`src/rtl/codec_init_seq.sv`:
```
// ---------------------------------------------------------------------------
// codec_init_seq
//   Power-up configuration sequencer for the WM8731 audio codec (DE2 board).
//   Walks a fixed 9-entry register table and issues one i2c_write transaction
//   per entry over the writer's write/done handshake, so that downstream audio
//   logic sees a codec set to I2S slave, 24-bit, DAC routed.
//
// Handshake (write/done): i2c_write is raised with addr/register/data stable
//   and held until i2c_done is sampled high; it then drops on that same edge.
//   The next entry is not started until i2c_done has been sampled low again.
//   i2c_done already high when the request is raised counts as completion.
//
// Ports
//   sys_clk       in   1  system clock (50 MHz)
//   rst           in   1  synchronous reset, active low
//   start         in   1  rising edge (sampled) launches the sequence
//   i2c_addr      out  8  device address byte (DEV_ADDR, constant)
//   i2c_register  out  8  {R[6:0], D[8]} of current entry
//   i2c_data      out  8  D[7:0] of current entry
//   i2c_write     out  1  write request, held until i2c_done seen high
//   i2c_done      in   1  completion from the I2C writer
//   busy          out  1  high in GAP/REQ/RELEASE
//   cfg_done      out  1  sticky: all entries written
//   cfg_error     out  1  sticky: writer timeout occurred
//   entry_idx     out  4  index of current / failing entry
//   state_dbg     out  3  FSM state (0 IDLE,1 GAP,2 REQ,3 RELEASE,4 DONE,5 ERROR)
// ---------------------------------------------------------------------------
module codec_init_seq #(
  parameter logic [7:0]  DEV_ADDR       = 8'h34,
  parameter int unsigned GAP_CYCLES     = 5_000,
  parameter int unsigned TIMEOUT_CYCLES = 2_500_000
) (
  input  logic       sys_clk,
  input  logic       rst,
  input  logic       start,
  output logic [7:0] i2c_addr,
  output logic [7:0] i2c_register,
  output logic [7:0] i2c_data,
  output logic       i2c_write,
  input  logic       i2c_done,
  output logic       busy,
  output logic       cfg_done,
  output logic       cfg_error,
  output logic [3:0] entry_idx,
  output logic [2:0] state_dbg
);

  localparam int GAP_W = $clog2(GAP_CYCLES + 1);
  localparam int TMO_W = $clog2(TIMEOUT_CYCLES + 1);
  localparam logic [GAP_W-1:0] GAP_LAST = GAP_W'(GAP_CYCLES - 1);
  localparam logic [TMO_W-1:0] TMO_LAST = TMO_W'(TIMEOUT_CYCLES - 1);
  localparam logic [3:0]       LAST_ENTRY = 4'd8;

  typedef enum logic [2:0] {
    S_IDLE    = 3'd0,
    S_GAP     = 3'd1,
    S_REQ     = 3'd2,
    S_RELEASE = 3'd3,
    S_DONE    = 3'd4,
    S_ERROR   = 3'd5
  } state_e;

  state_e           state_q;
  logic             start_q;
  logic [GAP_W-1:0] gap_cnt_q;
  logic [TMO_W-1:0] tmo_cnt_q;
  logic [3:0]       entry_q;
  logic [7:0]       reg_q;
  logic [7:0]       data_q;
  logic             write_q;
  logic             busy_q;
  logic             done_q;
  logic             error_q;

  logic             start_edge;
  logic [GAP_W-1:0] gap_cnt_d;
  logic [TMO_W-1:0] tmo_cnt_d;
  logic [3:0]       entry_d;
  logic             tmo_hit;

  // Register table as {R[6:0], D[8:0]}; the 16-bit word splits directly
  // into the register byte and data byte sent to the codec.
  function automatic logic [15:0] table_word(input logic [3:0] idx);
    logic [6:0] r;
    logic [8:0] d;
    case (idx)
      4'd0:    begin r = 7'd15; d = 9'h000; end  // reset
      4'd1:    begin r = 7'd6;  d = 9'h000; end  // power on all blocks
      4'd2:    begin r = 7'd2;  d = 9'h079; end  // left headphone volume
      4'd3:    begin r = 7'd3;  d = 9'h079; end  // right headphone volume
      4'd4:    begin r = 7'd4;  d = 9'h010; end  // DACSEL
      4'd5:    begin r = 7'd5;  d = 9'h000; end  // digital path, no mute
      4'd6:    begin r = 7'd7;  d = 9'h00A; end  // I2S, 24-bit, slave
      4'd7:    begin r = 7'd8;  d = 9'h000; end  // normal mode, 48 kHz
      default: begin r = 7'd9;  d = 9'h001; end  // active
    endcase
    return {r, d};
  endfunction

  assign start_edge = start & ~start_q;
  assign gap_cnt_d  = gap_cnt_q + GAP_W'(1);
  assign tmo_cnt_d  = tmo_cnt_q + TMO_W'(1);
  assign entry_d    = entry_q + 4'd1;
  // The timeout counter would reach TIMEOUT_CYCLES on this edge.
  assign tmo_hit    = (tmo_cnt_q == TMO_LAST);

  always_ff @(posedge sys_clk) begin
    if (!rst) begin
      state_q   <= S_IDLE;
      start_q   <= 1'b0;
      gap_cnt_q <= '0;
      tmo_cnt_q <= '0;
      entry_q   <= 4'd0;
      reg_q     <= 8'h00;
      data_q    <= 8'h00;
      write_q   <= 1'b0;
      busy_q    <= 1'b0;
      done_q    <= 1'b0;
      error_q   <= 1'b0;
    end else begin
      start_q <= start;
      case (state_q)
        S_IDLE, S_DONE, S_ERROR: begin
          if (start_edge) begin
            state_q   <= S_GAP;
            entry_q   <= 4'd0;
            done_q    <= 1'b0;
            error_q   <= 1'b0;
            busy_q    <= 1'b1;
            gap_cnt_q <= '0;
          end
        end
        S_GAP: begin
          if (gap_cnt_q == GAP_LAST) begin
            state_q   <= S_REQ;
            write_q   <= 1'b1;
            tmo_cnt_q <= '0;
            {reg_q, data_q} <= table_word(entry_q);
          end else begin
            gap_cnt_q <= gap_cnt_d;
          end
        end
        S_REQ: begin
          // Timeout wins over a simultaneous done.
          if (tmo_hit) begin
            state_q <= S_ERROR;
            write_q <= 1'b0;
            busy_q  <= 1'b0;
            error_q <= 1'b1;
          end else begin
            tmo_cnt_q <= tmo_cnt_d;
            if (i2c_done) begin
              state_q <= S_RELEASE;
              write_q <= 1'b0;
            end
          end
        end
        S_RELEASE: begin
          if (tmo_hit) begin
            state_q <= S_ERROR;
            busy_q  <= 1'b0;
            error_q <= 1'b1;
          end else begin
            tmo_cnt_q <= tmo_cnt_d;
            if (!i2c_done) begin
              if (entry_q == LAST_ENTRY) begin
                state_q <= S_DONE;
                busy_q  <= 1'b0;
                done_q  <= 1'b1;
              end else begin
                state_q   <= S_GAP;
                entry_q   <= entry_d;
                gap_cnt_q <= '0;
              end
            end
          end
        end
        default: begin
          state_q <= S_IDLE;
          write_q <= 1'b0;
          busy_q  <= 1'b0;
        end
      endcase
    end
  end

  assign i2c_addr     = DEV_ADDR;
  assign i2c_register = reg_q;
  assign i2c_data     = data_q;
  assign i2c_write    = write_q;
  assign busy         = busy_q;
  assign cfg_done     = done_q;
  assign cfg_error    = error_q;
  assign entry_idx    = entry_q;
  assign state_dbg    = state_q;

endmodule

```
`config.mk`:
```
export PLATFORM = ihp-sg13g2
export DESIGN_NAME = codec_init_seq
export DESIGN_NICKNAME = d
export VERILOG_FILES = /design/src/rtl/codec_init_seq.sv
export SDC_FILE = /design/constraint.sdc
export NUM_CORES = 1
export LEC_CHECK = 0
export BUFFER_PORTS_ARGS = -buffer_cell sg13g2_buf_1
export CAP_MARGIN = 15
export CELL_PAD_IN_SITES_DETAIL_PLACEMENT = 0
export CELL_PAD_IN_SITES_GLOBAL_PLACEMENT = 1
export CORE_MARGIN = 35
export CORE_UTILIZATION = 30
export DETAILED_ROUTE_END_ITERATION = 10
export MAX_ROUTING_LAYER = Metal4
export PLACE_DENSITY = 0.58
export SLEW_MARGIN = 5
export SYNTH_ARGS = -nofsm -noshare
export SYNTH_HDL_FRONTEND = slang
export SYNTH_SLANG_ARGS = --single-unit
```
`constraint.sdc`:
```
create_clock -name sys_clk -period 1.54 [get_ports sys_clk]
set_clock_uncertainty 0.1 [all_clocks]
set_input_delay 0.154 -clock sys_clk [delete_from_list [all_inputs] [get_ports sys_clk]]
set_output_delay 0.154 -clock sys_clk [all_outputs]
set_load 0.005 [all_outputs]
```
==> Yosys cells after proc, flatten, opt, wreduce, memory -nomap -nowiden <==
Memory sizes are Yosys's and may differ from the RTL's. A register that Yosys moved wholly into a read port is not among the register bits.
Index checks and enable logic that the tools add are counted.
{ "op_classes": {"addsub": 3, "mul": 0, "div": 0, "order_cmp": 0, "eq_ne": 21, "shift": 0, "mux": 42, "n_bitwise": 4, "n_reduce_logical": 17} }
{ "ops": {"columns": ["operator", "n"], "rows": [
  ["$mux W13", 5],
  ["$mux W22", 2],
  ["$pmux W22 S2", 1],
  ["$pmux W13 S3", 1],
  ["$mux W3", 9],
  ["$add A22 B1 Y22 const B", 1],
  ["$eq A22 B22 Y1 const B", 1],
  ["$ne A2 B2 Y1 const B", 9],
  ["$mux W16", 1],
  ["$mux W4", 4],
  ["$reduce_and A5 Y1", 3],
  ["$add A13 B1 Y13 const B", 1],
  ["$eq A13 B13 Y1 const B", 1],
  ["$mux W1", 13],
  ["$pmux W3 S4", 1],
  ["$ne A3 B3 Y1 const B", 3],
  ["$reduce_and A3 Y1", 3],
  ["$pmux W4 S2", 1],
  ["$eq A3 B2 Y1 const B", 2],
  ["$eq A3 B3 Y1 const B", 2],
  ["$reduce_and A6 Y1", 1],
  ["$reduce_bool A2 Y1", 3],
  ["$add A4 B1 Y4 const B", 1],
  ["$eq A4 B4 Y1 const B", 1],
  ["other kinds (14)", 17]
]} }
{ "word_totals": {"register_bits": 63, "latch_bits": 0, "ram_bits": 0, "romBits": 80, "input_bits": 4, "word_cells": 99, "memories": 1} }
{ "mem_list": {"columns": ["memory", "depth", "width", "read_ports", "rd_clocked_by_memory_dff", "write_ports", "line", "source"], "rows": [
  ["(no name shown)", 8, 10, 1, 1, 0, "86", "case (idx)"]
]} }

==> Depth between registers and ports, before layout <==
Gate-level depths: netlist of run 1.
{ "depth": {"depth_word": 7, "ltp_mapped": 10, "depth_no_buf": 8} }

==> Worst setup path before layout of run 1 <==
Ideal clock, no wire load.
{ "synth_path": {"path_kind": "reg-to-reg", "start": "register tmo_cnt_q[10]", "end": "register with a tool-made name", "setup_ns": 0.122, "arrival_time_ns": 1.295, "t_required_ns": 1.318, "slack_ns": 0.023, "stages_incl_launch_ff": 9, "n_path_buf": 1, "period_less_slack_ns": 1.517, "cell_sequence": "dfrbpq_1 -> inv_1 -> nor4_1 -> nand4_1 -> buf_1 -> nand4_1 -> mux2_1 -> xnor2_1 -> mux2_1"} }
{ "synth_lines": {"columns": ["element", "line", "source"], "rows": [
  ["from (decl)", "66", "logic [TMO_W-1:0] tmo_cnt_q;"],
  ["from (signal assigned)", "151", "tmo_cnt_q <= tmo_cnt_d;"],
  ["from (signal assigned)", "164", "tmo_cnt_q <= tmo_cnt_d;"]
]} }

==> Worst setup path in the final report of run 1 <==
{ "layout_path": {"start": "register tmo_cnt_q[18]", "end": "register state_q[0] (netlist: state_dbg[0])"} }
{ "layout_between": {"elab_chain_cells": 3, "word_cells_on_any_way": 7, "cone_classes": "eq/ne: 3; mux: 3; reduce/logical: 1"} }
{ "layout_lines": {"columns": ["element", "line", "source"], "rows": [
  ["$eq A22 B22 Y1 *", "105", "assign tmo_hit = (tmo_cnt_q == TMO_LAST);"],
  ["$ne A3 B3 Y1 (no line), or another cell as far along", null, null],
  ["$reduce_and A4 Y1 (no line) / $pmux W3 S4 (equally long branches)", null, null],
  ["to (signal assigned)", "109", "state_q <= S_IDLE;"],
  ["to (signal assigned)", "125", "state_q <= S_GAP;"],
  ["to (signal assigned)", "135", "state_q <= S_REQ;"],
  ["to (decl)", "63", "state_e state_q;"]
]} }
Mark *: on every way between the ends. The rest lies on a longest branch, timed or not.
A chain may end at the register's enable or synchronous reset.

==> results of run 1 <==
## layer usage
| metal | GRT usage [%] | wire length (µm) | up-vias |
|---|---|---|---|
| Metal2 | 9.20 | 6960 | 1367 |
| Metal1 | - | - | 1684 |
| Metal3 | 6.65 | 6070 | 44 |
| Metal5 | - | 0 | - |
| Metal4 | 0.0191 | 224 | 0 |
## cells in the final DEF, fill, tap and decap left out, types with 16 or more instances in the layout
cell      instances
nand3_1          22
a21oi_1          18
xnor2_1          16
nand4_1          16
tiehi            67
dfrbpq_1         58
nor2_1           59
inv_1            18
buf_2            16
buf_16           16
nand2_1          22
buf_1            90
## worst min-delay path: stages
cell,delay (ns)
buf_1,0.09
inv_1,0.17
a21oi_2,0.05
## final cells by class
type / count / area [µm²] / share of cell area, %
clock buffers: 17 / 749 / 8.82
inverters: 18 / 98.0 / 1.15
multi-input cells: 280 / 2940 / 34.6
tie cells: 78 / 566 / 6.66
repair buffers: 116 / 1000 / 11.8
flip-flops and latches: 64 / 3150 / 37.0
## final timing paths
path                  end           from  slack, ns  cells after the start
min reg2reg   i2c_data[4]    i2c_data[4]       0.20                      2
max reg2reg  state_dbg[0]  tmo_cnt_q[18]       0.01                      9
min             flip-flop            rst       0.11                      3
max          state_dbg[0]  tmo_cnt_q[18]       0.01                      9
## stage by stage
stage                     std cells  hold WS [ns]  utilization (%)  total power [mW]
after floorplan                 469         0.141                -              2.35
after CTS                       550         0.115             40.0              4.59
after global placement          529         0.182             36.0              2.39
final                           573         0.112             42.2              4.55
after detailed placement        529         0.191             36.0              2.39
after global routing            573         0.151             42.2              4.69
## synth_stat cells (all sizes together)
cell type / instances / area, µm²
nand4: 16 / 174
or2: 3 / 27.2
inv: 18 / 98.0
nor2: 64 / 464
nand3: 22 / 200
tiehi: 1 / 7.26
nand3b: 1 / 12.7
or3: 4 / 50.8
and2: 5 / 45.4
o21ai: 12 / 109
nor3: 18 / 171
nand2b: 12 / 114
a21o: 6 / 76.2
xnor2: 16 / 232
tielo: 1 / 7.26
a221oi: 3 / 43.5
a22oi: 4 / 43.4
nand2: 24 / 174
and3: 4 / 50.8
xor2: 14 / 203
buf: 29 / 216
nor4: 15 / 185
a21oi: 24 / 218
dfrbpq: 64 / 3140
mux2: 2 / 36.3
and4: 7 / 102
nor2b: 4 / 36.3
## cells by family (layout without fill, tap and decap cells)
family / count (synthesis) / count (layout) / synth area share [%]
compound gates: 49 / 49 / 7.86
xor+xnor: 30 / 30 / 6.99
buf+inv: 47 / 151 / 5.04
flops: 64 / 64 / 50.3
mux: 2 / 2 / 0.582
other cells: 2 / 78 / 0.233
simple gates: 199 / 199 / 29.0
## what timing repair did
| item | 4_1_cts | 5_1_grt |
|---|---|---|
| setup buffers | 3 | 23 |
| hold buffers | 1 | 0 |
| resized for setup | 4 | 53 |
| endpoints found under the setup margin | 15 | 48 |
| pin swaps | 3 | 33 |
| endpoints found under the hold margin | 1 | 0 |
## power by group through the flow
stage          logic [mW]  registers (mW)  clock network (mW)
2_1_floorplan      0.0805            2.27                   0
3_3_place_gp        0.114            2.27                   0
3_5_place_dp        0.112            2.27                   0
4_1_cts             0.114            2.25                2.22
5_1_grt             0.144            2.26                2.29
6_report            0.124            2.26                2.17
==> reports/metrics.cfg, run 1 <==
[run_status]
status = complete, but fails checks
violations = fanout limit

[routing]
routed_via_density = 5.40
drcViolationCount = 0
first_pass_iters = 4
totalWireLength_um = 13300
via_count = 3095
drtIter0Drc = 134
wl_per_cell_um = 23.1
ant_nets = 0

[cts]
cts-root-buf = buf_8
cts.clk_slew.worst_paths_ns = 0.03
clk_latency_ns = 0.30
cts_buffer_depth = 2
cts_sinks = 64
cts_tree = done
h-tree-depth = 4
numCtsBuffers = 17

[die]
tapCellCount = 0
die_y_um = 214
dieArea_um2 = 45900
num_rows = 37
start_util_pct = 30.9
ios = 39
die_x_um = 214
core_area_um2 = 20100

[global_route]
track_usage_pct = 5.40
grt_pass1_vias = 3213
grt_antenna_before_repair = 0
grt_overflow_total = 0
grt_start_max_net_pins = 17
grt_pass1_wl_um = 20000

[flow_run]
maxCapViolCount = 0

[timing]
fin_ws_ns = 0.0123
max_slew.worst_pin.slew_ns = 0.297
drv_fanout = 1
min_period_over_period_pct = 99.2
final.setup.tns_ns = 0
finalHoldViolations = 0
post-route-min-period_ns = 1.53
rsz0062_at_grt = yes
relSlewSlack_pct = 88.2
slew_violations = 0
setup_viol = 0
fmax_mhz = 655

[power]
ir_drop_mv = 8.76
clkPwrFrac_pct = 47.7
total_leakage_power_nw = 764
pwr-share-comb_pct = 2.7
power_frac_seq_pct = 49.6
intPower_mw = 3.84
p_per_area_nw_per_um2 = 535
p_sw_uw = 706
switching_share_pct = 15.5

[logic_synthesis]
ys_ff_latch = 64
synth_cell_types = 32
seq_area_frac_synth_pct = 50.3
synth.cell_area_um2 = 6230
synth_area_per_cell_um2 = 15.9
netlist_instances = 393
ys_warn_count = 1

[layout]
nets = 579
drive_gt1_share_pct = 14.3
n_antenna_cell = 0
n_fill_cell = 1280
fin_area_um2 = 8500
area_growth_pct = 36.3

[worst_setup_path]
critPathTopFamily = simple AND/OR/NAND/NOR gates
path_buf_inv = 2
endpoint_kind = flip-flop
worstPathCellList = nor2b_1 -> and4_1 -> and4_2 -> buf_8 -> nor2_2 -> a22oi_1 -> buf_1 -> o21ai_1 -> a221oi_1
cp_slowest_cell = and4_2
arrival_ns = 1.58
crit_fanout = 3
slowest_delay_ns = 0.23
cp-start-kind = flip-flop
path_class = flip-flop to flip-flop
cp.required_ns = 1.60

[placement]
gp_congestion = 0.617
place_hpwl_um = 10000
dp_slack_ns = -0.0477
port_buffers = 24
placed_area_um2 = 7260

[worst_hold_path]
hold_path.class = primary input to flip-flop

No activity file was read; power rests on OpenSTA's default activity.
==> run 2: changes to the inputs <==
--- a/config.mk
+++ b/config.mk
@@ -11,6 +11,8 @@
 export CELL_PAD_IN_SITES_GLOBAL_PLACEMENT = 1
 export CORE_MARGIN = 35
 export CORE_UTILIZATION = 30
+export CTS_BUF_LIST = sg13g2_buf_2
+export CTS_CLUSTER_SIZE = 4
 export DETAILED_ROUTE_END_ITERATION = 10
 export MAX_ROUTING_LAYER = Metal4
 export PLACE_DENSITY = 0.58
==> reports/metrics.cfg, run 2 (synthesis gave the netlist of run 1 again) <==
[run_status]
status = complete, but fails checks
violations = fanout limit

[worst_setup_path]
r2r_start = tmo_cnt_q[10]
arrival_ns = 1.63
crit_fanout = 5
rr_worst_depth = 9
endpoint_kind = flip-flop
path_class = flip-flop to flip-flop
cp-start-kind = flip-flop
startpoint = tmo_cnt_q[10]
rrSetupSlack_ns = 0.03
cp.required_ns = 1.65

[layout]
final_common_cell = buf_1
drive_gt1_share_pct = 14.8
post-route-util_pct = 39.0
n_fill_cell = 1328
nets = 573
layout_common_cells = 85 x buf_1, 67 x tiehi, 57 x nor2_1
n_antenna_cell = 0
area_growth_pct = 26.1

[timing]
max_slew.worst_pin.slew_ns = 0.302
hold-worst-slack_ns = 0.0829
setup_viol = 0
drv_fanout = 1
min_period_over_period_pct = 98.3
post-route-min-period_ns = 1.51
rsz0062_at_grt = yes
finalHoldViolations = 0
fmax_mhz = 661
slew_violations = 0
relSlewSlack_pct = 88.0

[global_route]
track_usage_pct = 5.34
grt_pass1_wl_um = 20000
grt_pass1_vias = 3223
grt_antenna_before_repair = 0
grt_overflow_total = 0
grt_start_max_net_pins = 17

[cts]
cts.clk_slew.worst_paths_ns = 0.06
cts-root-buf = buf_2
h-tree-depth = 4
cts_buffer_depth = 2
cts_tree = done
cts_sinks = 64
numCtsBuffers = 17
clk_latency_ns = 0.35

[placement]
gp_congestion = 0.617
place_hpwl_um = 10000
port_buffers = 24

[routing]
dr_wl_metal3_um = 6090
route.metal4.wl_um = 204
totalWireLength_um = 13000
routed_via_density = 5.38
via_count = 3053
wl_per_cell_um = 23.0
first_pass_iters = 4
drcViolationCount = 0
ant_nets = 0
metal2Wirelength_um = 6740
drtIter0Drc = 126

[power]
power_frac_seq_pct = 75.6
p_per_area_nw_per_um2 = 377
intPower_mw = 2.48
ir_drop_mv = 9.60
switching_share_pct = 16.1
p_sw_uw = 476
total_leakage_power_nw = 784
clkPwrFrac_pct = 20.2
pwr-share-comb_pct = 4.2

[die]
num_rows = 37
die_x_um = 214
tapCellCount = 0
core_area_um2 = 20100
die_y_um = 214
start_util_pct = 30.9
dieArea_um2 = 45900
ios = 39

[worst_hold_path]
hold-path-cell-count = 3
min_from = rst
hold_path.class = primary input to flip-flop

[flow_run]
maxCapViolCount = 0

run 2: critical path, stage by stage (launching register included):
cell and delay, ns:
dfrbpq_2 0.21, inv_1 0.06, nor4_2 0.11, buf_2 0.12, nand4_1 0.12, buf_4 0.12, nand4_1 0.05, mux2_2 0.22
nand2b_2 0.17, nand2b_1 0.12
run 2: how the worst max path moves through the flow:
stage / slack [ns] / endpoint / depth (start not counted)
after global placement: -0.02 / state_dbg[2] / 9
after floorplan: 0.02 / flip-flop / 8
after global routing: -0.08 / tmo_cnt_q[21] / 8
after detailed placement: -0.05 / tmo_cnt_q[11] / 11
final: 0.03 / flip-flop / 9
after CTS: 0.0003 / tmo_cnt_q[4] / 11
run 2: final cells by class:
class | count | area, µm² | share of cell area (%)
flip-flops and latches | 64 | 3150 | 40.1
multi-input cells | 280 | 2920 | 37.2
repair buffers | 110 | 971 | 12.3
tie cells | 78 | 566 | 7.20
clock buffers | 17 | 154 | 1.96
inverters | 18 | 99.8 | 1.27
run 2: routing by layer:
| layer | track usage (%) | part of all wire [%] | vias to the layer above |
|---|---|---|---|
| Metal3 | 6.76 | 47 | 34 |
| Metal1 | - | - | 1666 |
| Metal4 | 0 | 1.6 | 0 |
| Metal5 | - | 0 | - |
| Metal2 | 8.87 | 52 | 1353 |
run 2: repair_timing:
action | CTS | global route
resized for setup | 7 | 51
pin swaps | 5 | 28
hold buffers | 1 | 0
setup buffers | 5 | 15
setup endpoints to repair | 35 | 49
hold endpoints to repair | 1 | 0
run 2: power by group through the flow:
stage / registers [mW] / clock network [mW] / logic, mW
3_5_place_dp: 2.27 / 0 / 0.112
2_1_floorplan: 2.27 / 0 / 0.0805
6_report: 2.24 / 0.599 / 0.124
4_1_cts: 2.23 / 0.646 / 0.114
5_1_grt: 2.23 / 0.709 / 0.145
3_3_place_gp: 2.27 / 0 / 0.114
run 2: stage by stage:
stage | setup TNS [ns] | setup WS, ns | power, mW | std cells | cell area, µm²
final | 0 | 0.0268 | 2.96 | 567 | 7860
after global routing | -0.825 | -0.0752 | 3.08 | 567 | 7860
after CTS | 0 | 0.000348 | 2.99 | 552 | 7500
after detailed placement | -0.380 | -0.0477 | 2.39 | 529 | 7260
after global placement | -0.0502 | -0.0223 | 2.39 | 529 | 7260
after floorplan | 0 | 0.0230 | 2.35 | 469 | 6780
